File: src/rtl/nibble_operand_loader_if.sv
// rtl/nibble_operand_loader_if.sv - operand pair handshake towards the nibble adder
//
// Purpose: carries the packed operand pair and its valid/ready handshake.
// Signals:
//   op_valid  loader -> adder   op_byte holds a complete pair
//   op_ready  adder  -> loader  adder accepts the pair this cycle
//   op_byte   loader -> adder   {A, B}, A entered first
// Modports: master = loader side, slave = adder side.
interface nibble_operand_loader_if #(
  parameter int NIBBLE_W = 4
);
  logic                  op_valid;
  logic                  op_ready;
  logic [2*NIBBLE_W-1:0] op_byte;

  modport master (
    output op_valid,
    output op_byte,
    input  op_ready
  );

  modport slave (
    input  op_valid,
    input  op_byte,
    output op_ready
  );
endinterface

File: src/rtl/nibble_operand_loader.sv
// rtl/nibble_operand_loader.sv - builds an {A,B} nibble pair from strobed pad entries
//
// Purpose: synchronises a slow asynchronous strobe, captures two successive
// nibbles as an operand pair and offers it over a valid/ready handshake.
// Entries arriving while no storage is free are dropped and flagged.
// Optional feature macro: LOADER_SKID_EN adds a skid pair register behind the
// output register so a second pair can be assembled while the first waits.
// Ports:
//   clk           system clock
//   reset         synchronous active-high reset (clears everything incl. sync flops)
//   load_strobe   asynchronous strobe; each rising edge enters one nibble
//   data_in       nibble sampled on the detected edge
//   clear         synchronous soft clear (below reset, above everything else)
//   op_if         master side of the pair handshake (op_valid/op_ready/op_byte)
//   have_a        A captured, waiting for B
//   overflow_err  sticky: an entry was dropped
module nibble_operand_loader #(
  parameter int SYNC_STAGES = 2,
  parameter int NIBBLE_W    = 4
) (
  input  logic                    clk,
  input  logic                    reset,
  input  logic                    load_strobe,
  input  logic [NIBBLE_W-1:0]     data_in,
  input  logic                    clear,
  nibble_operand_loader_if.master op_if,
  output logic                    have_a,
  output logic                    overflow_err
);

  typedef enum logic [1:0] {
    IDLE   = 2'd0,
    HAVE_A = 2'd1,
    FULL   = 2'd2
  } state_t;

  state_t                state_q, state_d;
  logic [SYNC_STAGES-1:0] sync_q;
  logic                  sync_dly_q;
  logic                  ent;
  logic [NIBBLE_W-1:0]   a_q, a_d;
  logic [2*NIBBLE_W-1:0] byte_q, byte_d;
  logic                  ovf_q, ovf_d;

`ifdef LOADER_SKID_EN
  // Skid fill level: 0 empty, 1 holds A, 2 holds a complete pair.
  logic [1:0]            skid_cnt_q, skid_cnt_d;
  logic [NIBBLE_W-1:0]   skid_a_q, skid_a_d;
  logic [NIBBLE_W-1:0]   skid_b_q, skid_b_d;
`endif

  // One-cycle pulse per synchronised rising edge of the strobe.
  assign ent = sync_q[SYNC_STAGES-1] & ~sync_dly_q;

  // State and datapath registers. The synchroniser is only touched by reset,
  // so a clear while the strobe is high cannot manufacture an edge.
  always_ff @(posedge clk) begin
    if (reset) begin
      sync_q     <= '0;
      sync_dly_q <= 1'b0;
      state_q    <= IDLE;
      a_q        <= '0;
      byte_q     <= '0;
      ovf_q      <= 1'b0;
`ifdef LOADER_SKID_EN
      skid_cnt_q <= 2'd0;
      skid_a_q   <= '0;
      skid_b_q   <= '0;
`endif
    end else begin
      sync_q     <= {sync_q[SYNC_STAGES-2:0], load_strobe};
      sync_dly_q <= sync_q[SYNC_STAGES-1];
      state_q    <= state_d;
      a_q        <= a_d;
      byte_q     <= byte_d;
      ovf_q      <= ovf_d;
`ifdef LOADER_SKID_EN
      skid_cnt_q <= skid_cnt_d;
      skid_a_q   <= skid_a_d;
      skid_b_q   <= skid_b_d;
`endif
    end
  end

  // Next-state logic. A is held in a_q until B arrives so op_byte only ever
  // changes to a complete pair and otherwise keeps the last one.
  always_comb begin
    state_d = state_q;
    a_d     = a_q;
    byte_d  = byte_q;
    ovf_d   = ovf_q;
`ifdef LOADER_SKID_EN
    skid_cnt_d = skid_cnt_q;
    skid_a_d   = skid_a_q;
    skid_b_d   = skid_b_q;
`endif
    if (clear) begin
      state_d = IDLE;
      a_d     = '0;
      byte_d  = '0;
      ovf_d   = 1'b0;
`ifdef LOADER_SKID_EN
      skid_cnt_d = 2'd0;
      skid_a_d   = '0;
      skid_b_d   = '0;
`endif
    end else begin
      case (state_q)
        IDLE: begin
          if (ent) begin
            a_d     = data_in;
            state_d = HAVE_A;
          end
        end
        HAVE_A: begin
          if (ent) begin
            byte_d  = {a_q, data_in};
            state_d = FULL;
          end
        end
        FULL: begin
`ifdef LOADER_SKID_EN
          if (op_if.op_ready) begin
            case (skid_cnt_q)
              2'd1: begin
                // Half-built skid pair becomes the pending A, or completes
                // straight into the output register if B arrives now.
                if (ent) begin
                  byte_d  = {skid_a_q, data_in};
                  state_d = FULL;
                end else begin
                  a_d     = skid_a_q;
                  state_d = HAVE_A;
                end
                skid_cnt_d = 2'd0;
              end
              2'd2: begin
                // Complete skid pair moves up with no valid bubble.
                byte_d  = {skid_a_q, skid_b_q};
                state_d = FULL;
                if (ent) begin
                  skid_a_d   = data_in;
                  skid_cnt_d = 2'd1;
                end else begin
                  skid_cnt_d = 2'd0;
                end
              end
              default: begin
                if (ent) begin
                  a_d     = data_in;
                  state_d = HAVE_A;
                end else begin
                  state_d = IDLE;
                end
              end
            endcase
          end else if (ent) begin
            case (skid_cnt_q)
              2'd0: begin
                skid_a_d   = data_in;
                skid_cnt_d = 2'd1;
              end
              2'd1: begin
                skid_b_d   = data_in;
                skid_cnt_d = 2'd2;
              end
              default: ovf_d = 1'b1;
            endcase
          end
`else
          if (op_if.op_ready) begin
            // Accept and a new entry in the same cycle: the entry starts the next pair.
            if (ent) begin
              a_d     = data_in;
              state_d = HAVE_A;
            end else begin
              state_d = IDLE;
            end
          end else if (ent) begin
            ovf_d = 1'b1;
          end
`endif
        end
        default: state_d = IDLE;
      endcase
    end
  end

  // Outputs decode registered state only.
  always_comb begin
    op_if.op_valid = (state_q == FULL);
    op_if.op_byte  = byte_q;
    overflow_err   = ovf_q;
`ifdef LOADER_SKID_EN
    have_a = (state_q == HAVE_A) || ((state_q == FULL) && (skid_cnt_q == 2'd1));
`else
    have_a = (state_q == HAVE_A);
`endif
  end

endmodule
File: src/flat_wrapper.sv
// flat-port wrapper written by rule: the top's interface ports become plain ports
module nibble_operand_loader_flat 
#(
  parameter int SYNC_STAGES = 2,
  parameter int NIBBLE_W    = 4
)
  (clk, reset, load_strobe, data_in, clear, have_a, overflow_err, op_if_op_valid, op_if_op_byte, op_if_op_ready);
  nibble_operand_loader_if #(.NIBBLE_W(NIBBLE_W)) op_if_i ();
  input  logic clk;
  input  logic reset;
  input  logic load_strobe;
  input  logic [NIBBLE_W-1:0] data_in;
  input  logic clear;
  output logic have_a;
  output logic overflow_err;
  output wire logic [$bits(op_if_i.op_valid)-1:0] op_if_op_valid;
  output wire logic [$bits(op_if_i.op_byte)-1:0] op_if_op_byte;
  input wire logic [$bits(op_if_i.op_ready)-1:0] op_if_op_ready;
  assign op_if_op_valid = op_if_i.op_valid;
  assign op_if_op_byte = op_if_i.op_byte;
  assign op_if_i.op_ready = op_if_op_ready;
  nibble_operand_loader #(.SYNC_STAGES(SYNC_STAGES), .NIBBLE_W(NIBBLE_W)) u_core (.clk(clk), .reset(reset), .load_strobe(load_strobe), .data_in(data_in), .clear(clear), .op_if(op_if_i), .have_a(have_a), .overflow_err(overflow_err));
endmodule
File: config.mk
export PLATFORM = ihp-sg13g2
export DESIGN_NAME = nibble_operand_loader_flat
export DESIGN_NICKNAME = d
export VERILOG_FILES = /design/src/rtl/nibble_operand_loader_if.sv /design/src/rtl/nibble_operand_loader.sv /design/src/flat_wrapper.sv
export SDC_FILE = /design/constraint.sdc
export NUM_CORES = 1
export LEC_CHECK = 0
export BUFFER_PORTS_ARGS = -buffer_cell sg13g2_buf_1
export CORE_AREA = 17 17 80 83
export CTS_CLUSTER_DIAMETER = 100
export DETAILED_ROUTE_END_ITERATION = 7
export DIE_AREA = 0 0 97 100
export PLACE_DENSITY_LB_ADDON = 0.05
export REMOVE_ABC_BUFFERS = 1
export SLEW_MARGIN = 10
export SYNTH_ARGS = -nofsm -noshare
export SYNTH_HDL_FRONTEND = slang
export SYNTH_SLANG_ARGS = --single-unit
File: constraint.sdc
create_clock -name clk -period 0.9 [get_ports clk]
set_input_delay 0.18 -clock clk [delete_from_list [all_inputs] [get_ports clk]]
set_output_delay 0.18 -clock clk [all_outputs]
set_load 0.05 [all_outputs]
==> impl_metrics.yaml, run 1 <==
run_status:
  status: "finished, final reports clean"
layout:
  area_growth_pct: 28.4
  nets: 141
  antenna_cells: 0
  post_route_cells_drive_above_1_share: 0.174
route:
  wire_per_inst_um: 20.5
  vias: 650
  drt-vias-per-instance: 4.92
  drt_iter0_markers: 41
  remaining_drc_errors: 0
  firstDrtPassIters: 4
  antenna_left: 0
  routed_wirelength_um: 2700
cts:
  cts.clk_slew.worst_paths_ns: 0.06
  cts_made_buffers: 5
  clock-sinks: 18
  clock_path_buffers: 2
  cts_tree: "built"
  cts_hold_buf: 0
  htree_levels: 2
  clk-insertion-delay-late_ns: 0.19
  root_buffer: "buf_2"
worst_setup_path:
  worstPathMaxFanout: 8
  criticalPathCategory: "flop to output port"
  crit_buf_inv: 2
  crit_chain: "nand2b_2 > inv_8 > buf_16"
  cp-end-kind: "output port"
  crit_family: "flip-flops"
  slowest_stage: "dfrbpq_2"
  r2r_slack_ns: 0.04
  critical_path_required_ns: 0.72
  crit_cells: 3
  worst-r2r-cell-count: 5
  cp_data_arrival_time_ns: 0.68
  cp_slowest_stage_delay_ns: 0.20
  start_kind: "flop"
power:
  leakage_nw: 122
  switchingPower_mw: 0.228
  power_density_nw_per_um2: 741
  swShare: 0.156
  pwr-share-clk: 0.206
  fin_total_pwr_mw: 1.46
  ir_drop_mv: 3.98
  seqPwrFrac: 0.743
  p_comb_frac: 0.051
  internal_power_mw: 1.23
min_path:
  holdPathStages: 2
  min_path_type: "input pin to flop"
timing:
  maxSlewViolCount: 0
  period_share: 0.956
  setup_viol: 0
  layout_min_cycle_time_ns: 0.860
  final-hold-violation-count: 0
  slew_headroom: 0.912
  fmax_mhz: 1160
  rsz0062_at_grt: "yes"
  finClkSkew_ns: 0.00395
  timing.hold.ws_ns: 0.127
  drv_fanout: 0
  tightest_slew_ns: 0.221
floorplanning:
  n_tap_cell: 0
  dieHeight_um: 100
  die-area_um2: 9700
  rows: 16
  boundaryPins: 20
  core-area_um2: 3770
  die_w_um: 97
  start_util: 0.408
synthesis:
  syn_area_um2: 1540
  syn_area_per_cell_um2: 19.2
  yosys_warnings: 1
  synth_seq_area_share: 0.573
  synth_cell_types: 21
  ys_ff_latch: 18
  syn_inst: 80
global_routing:
  globalRouteOverflowTotal: 0
  antenna_found_initial: 0
  grt_pass1_vias: 722
  groute.usage.overall: 0.0450
  grt_pass1_wl_um: 4440
  grt_max_degree: 9
placed_design:
  dp_hpwl_um: 2040
  io_buffers: 19
  gp_congestion: 0.462
run:
  maxCapViolations: 0
[registers in the layout, summed over array words and instances (netlist names)]
| name | flops |
|---|---|
| u_core.a_q | 4 |
| u_core.overflow_err | 1 |
| u_core.state_q | 2 |
| u_core.sync_dly_q | 1 |
| u_core.sync_q | 2 |
| u_core.op_if.op_byte | 8 |
[metal layers]
metal	track usage	wire length (um)
Metal3	0.0672	1100
Metal5	0	0
Metal2	0.120	1580
Metal4	0.000533	13
[repair_timing]
| action | 4_1_cts | 5_1_grt |
|---|---|---|
| gates cloned | 0 | 0 |
| setup endpoints to repair | 2 | 10 |
| setup buffers | 2 | 3 |
| resized for setup | 2 | 7 |
| pin swaps | 0 | 2 |
[power groups by stage]
stage	Clock, mW	Sequential [mW]	Combinational, mW
floorplan	0	1.11	0.0383
global placement	0	1.11	0.0673
detailed placement	0	1.11	0.0675
CTS	0.317	1.09	0.0687
global route	0.350	1.09	0.0839
finish	0.301	1.09	0.0748
[Yosys cell counts]
cell type / n / area (um2)
and2_1: 8 / 72.6
or3_1: 1 / 12.7
or2_1: 1 / 9.07
nand2b_2: 2 / 29.0
mux2_1: 4 / 72.6
nor2b_1: 4 / 36.3
nand3_1: 9 / 81.6
inv_8: 1 / 18.1
o21ai_1: 8 / 72.6
a21oi_1: 10 / 90.7
nor3_2: 1 / 16.3
tiehi: 1 / 7.26
nand2_1: 1 / 7.26
buf_1: 1 / 7.26
a22oi_1: 1 / 10.8
dfrbpq_1: 18 / 882
nor2_1: 2 / 14.5
inv_1: 2 / 10.9
buf_8: 2 / 47.2
nor2b_2: 2 / 25.4
buf_4: 1 / 14.5
[cell type report]
cell class | count | area (um2)
Clock buffer | 5 | 45.4
Clock inverter | 2 | 10.9
Fill cell | 219 | 1800
Inverter | 3 | 29.0
Multi-Input combinational cell | 54 | 555
Sequential cell | 18 | 885
Tie cell | 18 | 131
Timing Repair Buffer | 32 | 319
[worst register-to-register path, stage delays in order (launching register included)]
cell and delay (ns):
dfrbpq_2 0.20, nand2b_2 0.15, buf_2 0.12, buf_2 0.09
o21ai_1 0.10, a21oi_1 0.08
[layout by cell type (no fill, tap or decap)]
cell      Yosys  final
a21oi_1      10     10
or3_1         1      1
nand2b_2      2      2
buf_1         1     23
buf_8         2      2
mux2_1        4      4
nor2b_2       2      3
dfrbpq_1     18     16
tiehi         1     18
nor2_1        2      2
inv_8         1      1
buf_16        0      1
and2_1        8      8
nor2b_1       4      3
inv_1         2      4
nand2_1       1      1
buf_4         1      1
buf_2         0     10
a22oi_1       1      1
o21ai_1       8      8
dfrbpq_2      0      2
nor3_2        1      1
or2_1         1      1
nand3_1       9      9
[stage by stage]
stage	utilization	instances	setup TNS [ns]	worst slack [ns]	instance area, um2
6_report	0.524	132	0	0.0396	1980
5_1_grt	0.524	132	-0.0587	-0.0237	1980
4_1_cts	0.503	129	-0.00225	-0.00225	1900
3_5_place_dp	0.482	120	0	0.0556	1820
3_3_place_gp	0.482	120	0	0.0450	1820
2_1_floorplan	-	93	-0.0501	-0.0361	1590
[path summary, 6_finish.rpt]
check	start	endpoint
worst min-delay path	load_strobe	u_core.sync_q[0]
worst max register to register	u_core.state_q[1]	u_core.op_if.op_byte[5]
worst min register to register	u_core.sync_q[0]	u_core.sync_q[1]
worst max-delay path	u_core.state_q[1]	have_a
[kinds of logic (layout without fill, tap and decap cells)]
| family | count (synthesis) | in the layout | synth area share |
|---|---|---|---|
| AND/OR/NAND/NOR | 31 | 31 | 0.198 |
| other | 1 | 18 | 0.00472 |
| buffers and inverters | 7 | 42 | 0.0637 |
| flip-flops | 18 | 18 | 0.573 |
| AO/OA/AOI/OAI | 19 | 19 | 0.113 |
| multiplexers | 4 | 4 | 0.0472 |
(Power assumes the default switching activity.)
==> run 2: changes to the inputs <==
--- a/config.mk
+++ b/config.mk
@@ -6,10 +6,12 @@
 export NUM_CORES = 1
 export LEC_CHECK = 0
 export BUFFER_PORTS_ARGS = -buffer_cell sg13g2_buf_1
-export CORE_AREA = 17 17 80 83
+export CELL_PAD_IN_SITES_DETAIL_PLACEMENT = 1
+export CELL_PAD_IN_SITES_GLOBAL_PLACEMENT = 2
+export CORE_MARGIN = 17
+export CORE_UTILIZATION = 36
 export CTS_CLUSTER_DIAMETER = 100
 export DETAILED_ROUTE_END_ITERATION = 7
-export DIE_AREA = 0 0 97 100
 export PLACE_DENSITY_LB_ADDON = 0.05
 export REMOVE_ABC_BUFFERS = 1
 export SLEW_MARGIN = 10
==> run 2 against run 1 <==
  * Core utilization is 1.7 points lower
  * Non-clock buffer count is 1 higher
  * Setup slack worse by 0.0038 ns
  * Final area is 0.55% higher
  * Power is 0.21% lower
  * Sequential power hardly changed
  * Hold slack better by 0.0014 ns
  * Critical path type is now flop to flop
  * Critical endpoint is now u_core.op_if.op_byte[3]
  * Largest cell class unchanged
  * Largest power group unchanged
==> impl_metrics.yaml, run 2 (synthesized netlist as in run 1, its figures left out) <==
layout:
  fill_cells: 276
  mostFrequentLayoutCells: "buf_1 (24), tiehi (18), dfrbpq_1 (17)"
  layout_commonest_cell: "buf_1"
  nets: 142
  area_growth_pct: 29.1
  post_route_cells_drive_above_1_share: 0.165
  largest_reg_flops: 8
  antenna_cells: 0
worst_setup_path:
  crit_chain: "nand2b_2 > buf_2 > buf_4 > o21ai_1 > a21oi_1"
  start_kind: "flop"
  cp_data_arrival_time_ns: 0.94
  crit_buf_inv: 2
  cp-end-kind: "flop"
  critical_path_required_ns: 0.98
  crit_family: "flip-flops"
  slowest_stage: "dfrbpq_2"
  criticalPathCategory: "flop to flop"
  cp_slowest_stage_delay_ns: 0.20
  worstPathMaxFanout: 6
power:
  power_density_nw_per_um2: 735
  fin_total_pwr_mw: 1.46
  ir_drop_mv: 3.30
  leakage_nw: 118
timing:
  drv_fanout: 0
  rsz0062_at_grt: "yes"
  maxSlewViolCount: 0
  period_share: 0.960
  fmax_mhz: 1160
  layout_min_cycle_time_ns: 0.864
  setup_viol: 0
  final-hold-violation-count: 0
  finClkSkew_ns: 0.00107
  fin_tns_setup_ns: 0
  slew_headroom: 0.911
  tightest_slew_ns: 0.223
route:
  vias: 657
  drt-vias-per-instance: 4.94
  drt_iter0_markers: 30
  wire_per_inst_um: 21.7
  antenna_left: 0
  remaining_drc_errors: 0
  firstDrtPassIters: 3
  routed_wirelength_um: 2880
floorplanning:
  dieHeight_um: 99.4
  die_w_um: 99.4
  core-area_um2: 3920
  die-area_um2: 9880
  boundaryPins: 20
  start_util: 0.393
  rows: 16
  n_tap_cell: 0
cts:
  cts_made_buffers: 5
  cts.clk_slew.worst_paths_ns: 0.06
  root_buffer: "buf_2"
  clock-sinks: 18
  cts_tree: "built"
  cts_hold_buf: 0
  htree_levels: 2
  clk-insertion-delay-late_ns: 0.19
  clock_path_buffers: 2
placed_design:
  gp_congestion: 0.455
  io_buffers: 19
  dp_hpwl_um: 2190
global_routing:
  grt_pass1_wl_um: 4580
  grt_pass1_vias: 725
  grt_max_degree: 9
  groute.usage.overall: 0.0454
  globalRouteOverflowTotal: 0
  antenna_found_initial: 0
run_status:
  status: "finished, final reports clean"
min_path:
  min_path_type: "input pin to flop"
run:
  maxCapViolations: 0
==> run 2: changes by cell type in the layout (fill, tap and decap cells not counted), sizes merged <==
cell / delta
buf: +1
==> run 2: worst register-to-register path: cells and delay by family (launching register included) <==
kind	cells	stage delay, ns
flip-flops	1	0.20
buffers and inverters	2	0.20
AO/OA/AOI/OAI	2	0.20
AND/OR/NAND/NOR	1	0.16
==> run 2: power breakdown <==
| group | total (mW) | internal (mW) | switching (mW) |
|---|---|---|---|
| combinational | 0.0767 | 0.0333 | 0.0434 |
| sequential | 1.09 | 1.08 | 0.00273 |
| clock | 0.296 | 0.117 | 0.179 |
| total | 1.46 | 1.24 | 0.225 |
==> run 2: worst paths after layout <==
path,slack [ns],depth (start not counted),from,to
worst min register to register,0.27,1,u_core.sync_q[0],u_core.sync_q[1]
worst min-delay path,0.13,2,load_strobe,u_core.sync_q[0]
worst max-delay path,0.04,5,u_core.state_q[1],u_core.op_if.op_byte[3]
worst max register to register,0.04,5,u_core.state_q[1],u_core.op_if.op_byte[3]
==> run 2: routing by layer <==
layer,vias up,wire length (um),part of all wire,GRT usage
Metal1,372,-,-,-
Metal2,285,1610,0.56,0.117
Metal3,0,1280,0.44,0.0700
Metal4,0,0,0,0
Metal5,-,0,0,0
==> run 2: layout make-up <==
type	instances	area, um2	share of cell area
Clock inverter	2	10.9	0.00548
Tie cell	18	131	0.0658
Inverter	3	29.0	0.0146
Sequential cell	18	884	0.445
Clock buffer	5	45.4	0.0228
Multi-Input combinational cell	54	555	0.279
Timing Repair Buffer	33	332	0.167
==> run 2: metrics by stage <==
stage	utilization	hold WS, ns	cell area (um2)	setup slack [ns]	std cells
finish	0.507	0.129	1990	0.0357	133
global route	0.507	0.0993	1990	-0.0199	133
CTS	0.487	0.116	1910	0.00439	128
detailed placement	0.464	0.260	1820	0.0409	119
global placement	0.464	0.255	1820	0.0714	119
floorplan	-	0.233	1590	-0.0361	93
==> run 2: what timing repair did <==
action                                  in CTS  in global routing
endpoints found under the setup margin       2                 11
gates resized for setup                      4                  3
pin swaps                                    0                  4
setup buffers                                2                  5
==> run 3: changes to the inputs <==
--- a/config.mk
+++ b/config.mk
@@ -7,13 +7,14 @@
 export LEC_CHECK = 0
 export BUFFER_PORTS_ARGS = -buffer_cell sg13g2_buf_1
 export CELL_PAD_IN_SITES_DETAIL_PLACEMENT = 1
-export CELL_PAD_IN_SITES_GLOBAL_PLACEMENT = 2
-export CORE_MARGIN = 17
-export CORE_UTILIZATION = 36
+export CELL_PAD_IN_SITES_GLOBAL_PLACEMENT = 1
+export CORE_AREA = 18 18 81 84
 export CTS_CLUSTER_DIAMETER = 100
 export DETAILED_ROUTE_END_ITERATION = 7
+export DIE_AREA = 0 0 99 102
 export PLACE_DENSITY_LB_ADDON = 0.05
 export REMOVE_ABC_BUFFERS = 1
+export SKIP_LAST_GASP = 1
 export SLEW_MARGIN = 10
 export SYNTH_ARGS = -nofsm -noshare
 export SYNTH_HDL_FRONTEND = slang
==> run 3 against run 2 <==
  * Hold slack worse by 0.0033 ns
  * Clock-buffer cell count did not move
  * Final cell count down 3.0%
  * Combinational power down 5.5%
  * Flip-flop and latch count did not move
  * Setup slack improved by 0.0078 ns
==> impl_metrics.yaml, run 3 (synthesized netlist as in run 1, its figures left out) <==
timing:
  period_share: 0.952
  fmax_mhz: 1170
  layout_min_cycle_time_ns: 0.856
  tightest_slew_ns: 0.220
  final-hold-violation-count: 0
  drv_fanout: 0
  slew_headroom: 0.912
  rsz0062_at_grt: "yes"
  finClkSkew_ns: 0.00343
  setup_viol: 0
  maxSlewViolCount: 0
floorplanning:
  start_util: 0.384
  die_w_um: 99
  core-area_um2: 4010
  dieHeight_um: 102
  die-area_um2: 10100
  n_tap_cell: 0
  boundaryPins: 20
  rows: 17
cts:
  cts_made_buffers: 5
  cts.clk_slew.worst_paths_ns: 0.05
  cts_tree: "built"
  root_buffer: "buf_2"
  cts_hold_buf: 0
  clk-insertion-delay-late_ns: 0.19
  htree_levels: 2
  clock-sinks: 18
  clock_path_buffers: 2
power:
  leakage_nw: 126
  power_density_nw_per_um2: 746
  fin_total_pwr_mw: 1.45
  ir_drop_mv: 3.92
global_routing:
  grt_pass1_vias: 717
  groute.usage.overall: 0.0436
  grt_pass1_wl_um: 4530
  globalRouteOverflowTotal: 0
  grt_max_degree: 9
  antenna_found_initial: 0
route:
  vias: 627
  drt_iter0_markers: 31
  antenna_left: 0
  routed_wirelength_um: 2780
  firstDrtPassIters: 4
  remaining_drc_errors: 0
  wire_per_inst_um: 21.5
  drt-vias-per-instance: 4.86
worst_setup_path:
  critical_path_required_ns: 0.98
  worstPathMaxFanout: 4
  cp_data_arrival_time_ns: 0.94
  worst-r2r-cell-count: 4
  criticalPathCategory: "flop to flop"
  cp-end-kind: "flop"
  start_kind: "flop"
min_path:
  min_path_type: "input pin to flop"
  holdPathStages: 2
placed_design:
  dpl_cell_area_um2: 1820
  placed_cells: 118
  dp_hpwl_um: 2180
  io_buffers: 19
  gp_congestion: 0.470
layout:
  fill_cells: 282
  area_growth_pct: 26.7
  largest_reg_flops: 8
  fin_cells: 129
  mostFrequentLayoutCells: "buf_1 (23), tiehi (18), dfrbpq_1 (16)"
  antenna_cells: 0
  finalInstanceArea_um2: 1950
  layout_commonest_cell: "buf_1"
  post_route_cells_drive_above_1_share: 0.155
  nets: 138
run:
  maxCapViolations: 0
run_status:
  status: "finished, final reports clean"
## run 3: cell types whose count changed in the layout (fill, tap and decap cells not counted)
cell | before | now
buf_1 | 24 | 23
buf_2 | 9 | 7
buf_4 | 2 | 1
dfrbpq_1 | 17 | 16
dfrbpq_2 | 1 | 2
## run 3: repair_timing
action	CTS	global route
pin swaps	0	1
setup buffers	0	4
gates cloned	0	0
resized for setup	3	4
setup endpoints to repair	1	9
## run 3: path summary, 6_finish.rpt
path,slack (ns),to,startpoint
worst max-delay path,0.04,u_core.a_q[0],u_core.state_q[1]
worst min register to register,0.27,u_core.sync_q[1],u_core.sync_q[0]
worst max register to register,0.04,u_core.a_q[0],u_core.state_q[1]
worst min-delay path,0.13,u_core.sync_q[0],load_strobe
## run 3: power by group
part	switching [mW]	internal, mW
combinational	0.0415	0.0310
sequential	0.00357	1.09
clock	0.174	0.117
## run 3: critical path, cell delays in order, from the launching register on
cell	delay, ns
dfrbpq_2	0.20
buf_1	0.06
nor2b_2	0.09
nor3_2	0.19
mux2_1	0.21
## run 3: cell type report
| class | count | area [um2] | share of cell area |
|---|---|---|---|
| clock buffers | 5 | 45.4 | 0.0233 |
| flip-flops and latches | 18 | 885 | 0.454 |
| repair buffers | 29 | 292 | 0.150 |
| clock inverters | 2 | 10.9 | 0.00559 |
| tie cells | 18 | 131 | 0.0670 |
| inverters | 3 | 29.0 | 0.0149 |
| multi-input cells | 54 | 555 | 0.285 |
## run 3: stage by stage
step	setup WS, ns	TNS, ns	utilization	hold WS, ns
finish	0.0436	0	0.486	0.125
global route	-0.0169	-0.0430	0.486	0.0970
CTS	-0.00509	-0.00509	0.470	0.115
detailed placement	0.0520	0	0.453	0.254
global placement	0.0930	0	0.453	0.251
floorplan	-0.0361	-0.0501	-	0.233
## run 3: metal layers
| metal | wire length, um | share of wire | up-vias | GRT usage |
|---|---|---|---|---|
| Metal5 | 0 | 0 | - | 0 |
| Metal4 | 0 | 0 | 0 | 0 |
| Metal3 | 1240 | 0.45 | 0 | 0.0736 |
| Metal2 | 1530 | 0.55 | 264 | 0.103 |
| Metal1 | - | - | 363 | - |
